--- src/rtl/dmem_clr_ctrl.sv ---
// Single-port data memory with a power-on / on-demand clear sweep; 1-cycle registered reads.
// Optional even-parity word protection when DMEM_PARITY_EN is defined (par_err tied low otherwise).
module dmem_clr_ctrl #(
    parameter int                 DATA_W  = 16,
    parameter int                 ADDR_W  = 8,
    parameter logic [DATA_W-1:0]  CLR_VAL = '0
) (
    input  logic              clk,
    input  logic              rst_n,
    input  logic              start_clr,
    input  logic [ADDR_W-1:0] addr,
    input  logic              we,
    input  logic [DATA_W-1:0] datain,
    output logic [DATA_W-1:0] dataout,
    output logic              ready,
    output logic              busy,
    output logic              clr_done,
    output logic              par_err
);
    localparam int                DEPTH     = 2**ADDR_W;
    localparam logic [ADDR_W-1:0] LAST_ADDR = '1;

    typedef enum logic {
        ST_CLEAR = 1'b0,
        ST_IDLE  = 1'b1
    } state_t;

    state_t              state_q, state_d;
    logic [ADDR_W-1:0]   clr_ptr_q, clr_ptr_d;
    logic [DATA_W-1:0]   dataout_q, dataout_d;
    logic                clr_done_q, clr_done_d;

    logic                mem_we;
    logic [ADDR_W-1:0]   mem_waddr;
    logic [DATA_W-1:0]   mem_wdat;
    logic [DATA_W-1:0]   rd_dat;

    // The sweep owns the write port in CLEAR; reads are sampled before the write lands (read-first).
    always_comb begin
        state_d    = state_q;
        clr_ptr_d  = clr_ptr_q;
        clr_done_d = 1'b0;
        dataout_d  = CLR_VAL;
        mem_we     = 1'b0;
        mem_waddr  = addr;
        mem_wdat   = datain;
        if (state_q == ST_CLEAR) begin
            mem_we    = 1'b1;
            mem_waddr = clr_ptr_q;
            mem_wdat  = CLR_VAL;
            clr_ptr_d = clr_ptr_q + 1'b1;
            if (clr_ptr_q == LAST_ADDR) begin
                state_d    = ST_IDLE;
                clr_done_d = 1'b1;
            end
        end else begin
            dataout_d = rd_dat;
            mem_we    = we;
            if (start_clr) begin
                state_d   = ST_CLEAR;
                clr_ptr_d = '0;
            end
        end
    end

    always_ff @(posedge clk or negedge rst_n) begin
        if (!rst_n) begin
            state_q    <= ST_CLEAR;
            clr_ptr_q  <= '0;
            dataout_q  <= CLR_VAL;
            clr_done_q <= 1'b0;
        end else begin
            state_q    <= state_d;
            clr_ptr_q  <= clr_ptr_d;
            dataout_q  <= dataout_d;
            clr_done_q <= clr_done_d;
        end
    end

`ifdef DMEM_PARITY_EN
    // Top bit of each word holds even parity over the data bits.
    logic [DATA_W:0]  mem_q [DEPTH];
    logic [DATA_W:0]  rd_word;
    logic             par_err_q, par_err_d;

    assign rd_word   = mem_q[addr];
    assign rd_dat    = rd_word[DATA_W-1:0];
    assign par_err_d = (state_q == ST_IDLE) && (^rd_word);

    always_ff @(posedge clk) begin
        if (mem_we) begin
            mem_q[mem_waddr] <= {^mem_wdat, mem_wdat};
        end
    end

    always_ff @(posedge clk or negedge rst_n) begin
        if (!rst_n) begin
            par_err_q <= 1'b0;
        end else begin
            par_err_q <= par_err_d;
        end
    end

    assign par_err = par_err_q;
`else
    logic [DATA_W-1:0] mem_q [DEPTH];

    assign rd_dat = mem_q[addr];

    always_ff @(posedge clk) begin
        if (mem_we) begin
            mem_q[mem_waddr] <= mem_wdat;
        end
    end

    assign par_err = 1'b0;
`endif

    assign dataout  = dataout_q;
    assign busy     = (state_q == ST_CLEAR);
    assign ready    = ~busy;
    assign clr_done = clr_done_q;
endmodule
--- config.mk ---
export PLATFORM = asap7
export DESIGN_NAME = dmem_clr_ctrl
export DESIGN_NICKNAME = d
export VERILOG_FILES = /design/src/rtl/dmem_clr_ctrl.sv
export SDC_FILE = /design/constraint.sdc
export NUM_CORES = 2
export LEC_CHECK = 0
export BUFFER_PORTS_ARGS = -buffer_cell BUFx2_ASAP7_75t_R
export CORE_MARGIN = 2.5
export CORE_UTILIZATION = 57
export CORNER = TC
export CTS_CLUSTER_SIZE = 8
export DETAILED_ROUTE_END_ITERATION = 10
export HOLD_SLACK_MARGIN = 15.0
export PLACE_DENSITY = 0.82
export REMOVE_ABC_BUFFERS = 1
export SYNTH_ARGS = -nofsm -noshare
export SYNTH_HDL_FRONTEND = slang
export SYNTH_SLANG_ARGS = --single-unit
--- constraint.sdc ---
# times in ps, capacitances in fF
create_clock -name clk -period 520 [get_ports clk]
set_input_delay 52 -clock clk [delete_from_list [all_inputs] [get_ports clk]]
set_output_delay 52 -clock clk [all_outputs]
set_load 10 [all_outputs]
==> metrics.md <==
| Metric | Value |
|---|---|
| Hold Crit Class | `input pin to register` |
| Period minus WS final | `502 ps` |
| Die width | `74.4 um` |
| R2R Setup Slk | `18 ps` |
| Vias in the first global route | `around 170k` |
| NumNets Final | `about 21000` |
| Crit path capture | `mem_q[168][4]` |
| CTS Sinks | `4122` |
| Main combinational cell family by area after synthesis | `compound AO/OA/AOI/OAI gates` |
| WL/cell | `3.28 um` |
| N_diodes | `0` |
| Area of the core | `4790 um2` |
| Max Transition Viols Final | `15` |
| ANT nets after route | `0` |
| FFs w/ async S/R, synth | `less than 1%` |
| FP Rows | `256` |
| Critical Path Stages | `8` |
| Synthesized flop and latch total | `4122` |
| XOR/XNOR Fraction of Synth Area | `less than 1%` |
| Total Power | `between 20 and 30 mW` |
| Initial core utilization | `57.3%` |
| Adder-Cell Fraction of Synth Area | `0%` |
| Maximum fanout along the worst path | `32` |
| Power Density | `8810 nW/um2` |
| Top-Level Pins | `between 40 and 50` |
| Skew final | `21.5 ps` |
| Synth warn | `1` |
| WHS | `between 40 and 50 ps` |
| Pre-CTS WS | `-7.92 ps` |
| M3 wire len | `33.1 mm` |
| Gpl congestion | `roughly 0.6` |
| Clock transition at the registers of the reported paths | `roughly 11 ps` |
| CP Launch Point | `state_q` |
| DR pass1 iterations | `6` |
| CP delay by family, top | `simple AND/OR/NAND/NOR gates` |
| Synthesized instance count | `~21000` |
| WP buf/inv | `2` |
| Initial DRC count | `5166` |
| Synth cell types | `40` |
| Hold path cells | `6` |
| CTS tree | `done` |
| Slowest cell delay on critical path | `approximately 66 ps` |
| Sequential-to-total area share from yosys stat | `a little over two fifths` |
| Port Buf Inserts | `46` |
| Rel. slew slack | `-3.50%` |
| Post-synthesis cell area | `2740 um2` |
| R2r startpoint | `state_q` |
| Vias per cell | `slightly below 9` |
| Slew at the pin closest to its max-slew limit | `roughly 330 ps` |
| Die Height | `74.4 um` |
| Synth Area per Inst | `0.130 um2` |
| CTS Root Buffer Type | `BUFx16f` |
| Die area | `5530 um2` |
| Simple-Gate Fraction of Synth Area | `22.7%` |
| Outcome | `finished with violations` |
| CTS Buf Count | `roughly 590` |
| Critical-path cell list | `INVx2, AND3x1, OR2x2, NAND2x2, BUFx3, NOR2x2, NOR2x1, AO21x1` |
| Hpwl dp | `43.3 mm` |
| Final setup violation count | `0` |
| # H-tree levels | `6` |
| Leakage | `3020 nW` |
| Core Util, Final | `between 60% and 70%` |
| Fillers | `20700` |
| CP Launch Type | `register` |
| Max VDD drop | `~0.0059 V` |
| DRC viols | `0` |
| Fraction of layout cells with a size suffix above 1 | `21.6%` |
| Worst r2r dst | `mem_q[168][4]` |
| Compound-Gate Fraction of Synth Area | `26.2%` |
| Final Cycle Share | `96.6%` |
| Fmax | `1.99 GHz` |
| Grt ovf | `0` |
| Slowest cell on crit path | `NOR2x2` |
| Layout area overhead | `9.45%` |
| Reg2reg path depth | `8` |
| CP endpoint kind | `register` |
| Pin count of the biggest net entering global routing | `between 100 and 150` |
| Setup WS post-layout | `17.7 ps` |
| Total number of vias | `roughly 190k` |
| Most used DFF post-synth | `DFFHQNx1` |
| Crit Path Class | `register to register` |
| Failing checks | `slew limit` |
| M4 WL | `12.4 mm` |
| Tot GR Track Use | `14.6%` |
| RSZ-0062 raised after global routing | `no` |
| First-pass GRT wire length | `~100 mm` |
| Max-Cap Viols | `0` |
| Clock latency at the later pin of the worst-skew pair | `about 150 ps` |
| Max Buffers Root-to-Sink | `4` |
| Final hold vios | `0` |
| Arrival @ worst endpoint | `~640 ps` |
| CP required | `659 ps` |
| Detailed Route WL | `70.4 mm` |
| M2 wire length | `22.3 mm` |
## routing by layer
layer	share of wire [%]	up-vias	track usage, %
M2	32	104000	33.1
M3	47	15600	29.2
M1	-	69800	-
M4	18	1529	5.71
M5	3.4	64	3.17
M6	0.14	6	0.0332
M7	0.061	-	0.0752
## final cells by class
| type | count | area [um2] | area share [%] |
|---|---|---|---|
| clock buffers | 612 | 262 | 8.72 |
| clock inverters | 47 | 17.5 | 0.583 |
| inverters | 834 | 37.0 | 1.23 |
| multi-input cells | 14100 | 1340 | 44.8 |
| flip-flops and latches | 4122 | 1200 | 40.1 |
| well taps | 770 | 22.5 | 0.748 |
| tie cells | 27 | 1.18 | 0.0394 |
| repair buffers | 986 | 113 | 3.78 |
## tightest hold or removal path: stages
cell	delay, ps
BUFx2	16
BUFx2	18
BUFx2	17
AND2x2	39
BUFx3	43
AO21x1	27
## worst min path at each step
stage	from	to	slack [ps]
final	datain[12]	mem_q[30][12]	48
after global routing	addr[4]	dataout[7]	35
after CTS	addr[4]	dataout[7]	16
after detailed placement	mem_q[79][6]	mem_q[79][6]	70
after global placement	mem_q[121][1]	mem_q[121][1]	70
after floorplan	rst_n	clr_done	31
## synth_stat cells, types with 28 or more instances
library cell	count	area, um2
AND4x1	32	3.27
AND3x1	33	2.89
OR2x2	656	57.4
NOR2x2	28	4.08
AO33x2	85	12.4
OR3x1	40	3.50
OAI21x1	235	27.4
AO221x1	62	9.04
AND2x2	586	51.3
AO21x1	4716	413
OR4x1	255	26.0
OA33x2	119	17.4
BUFx3	304	26.6
NAND2x1	1164	102
DFFHQNx1	4096	1190
INVx1	829	36.3
NOR2x1	4230	370
AO32x1	66	7.70
BUFx2	1743	127
AOI211x1	424	74.2
OA211x2	1253	146
## stage by stage
| step | std cells | area (um2) | setup TNS, ps |
|---|---|---|---|
| after floorplan | 19100 | 2590 | -4605490 |
| after global routing | 21500 | 3000 | 0 |
| after global placement | 20700 | 2720 | -7.00 |
| after CTS | 21500 | 3000 | 0 |
| final | 21500 | 3000 | 0 |
| after detailed placement | 20700 | 2720 | -10.8 |
## cell usage in the layout (no fill, tap or decap), types with 40 or more instances in the layout
master	n
AND2x2	586
AO21x1	4716
AO221x1	62
AO32x1	66
AO33x2	85
AOI211x1	424
BUFx2	132
BUFx24	600
BUFx3	438
BUFx6f	387
DFFHQNx1	4096
INVx1	827
NAND2x1	1164
NOR2x1	4230
OA211x2	1253
OA33x2	119
OAI21x1	235
OR2x2	656
OR3x1	40
OR4x1	255
## what timing repair did
item | CTS | global route
setup buffers | 0 | 0
hold buffers | 74 | 0
endpoints found under the hold margin | 979 | 0
resized for setup | 0 | 0
## registers in the layout (all words and copies together), names as in the netlist
register and count:
clr_done 1, clr_ptr_q 8, dataout 16, mem_q 4096, state_q 1
## power by group
part	total, mW	leakage (nW)	internal (mW)	switching (mW)
Combinational	1.01	1700	0.418	0.589
Clock	16.0	444	11.5	4.45
Sequential	9.43	876	9.43	0
Total	26.4	3020	21.4	5.04
## kinds of logic after synthesis
kind of cell,after synthesis
AOI/OAI and AO/OA,7031
xor gates and xnor gates,3
buffers and inverters,2910
DFF,4122
other,2
and+or+nand+nor,7046
No activity file was read; power rests on OpenSTA's default activity.
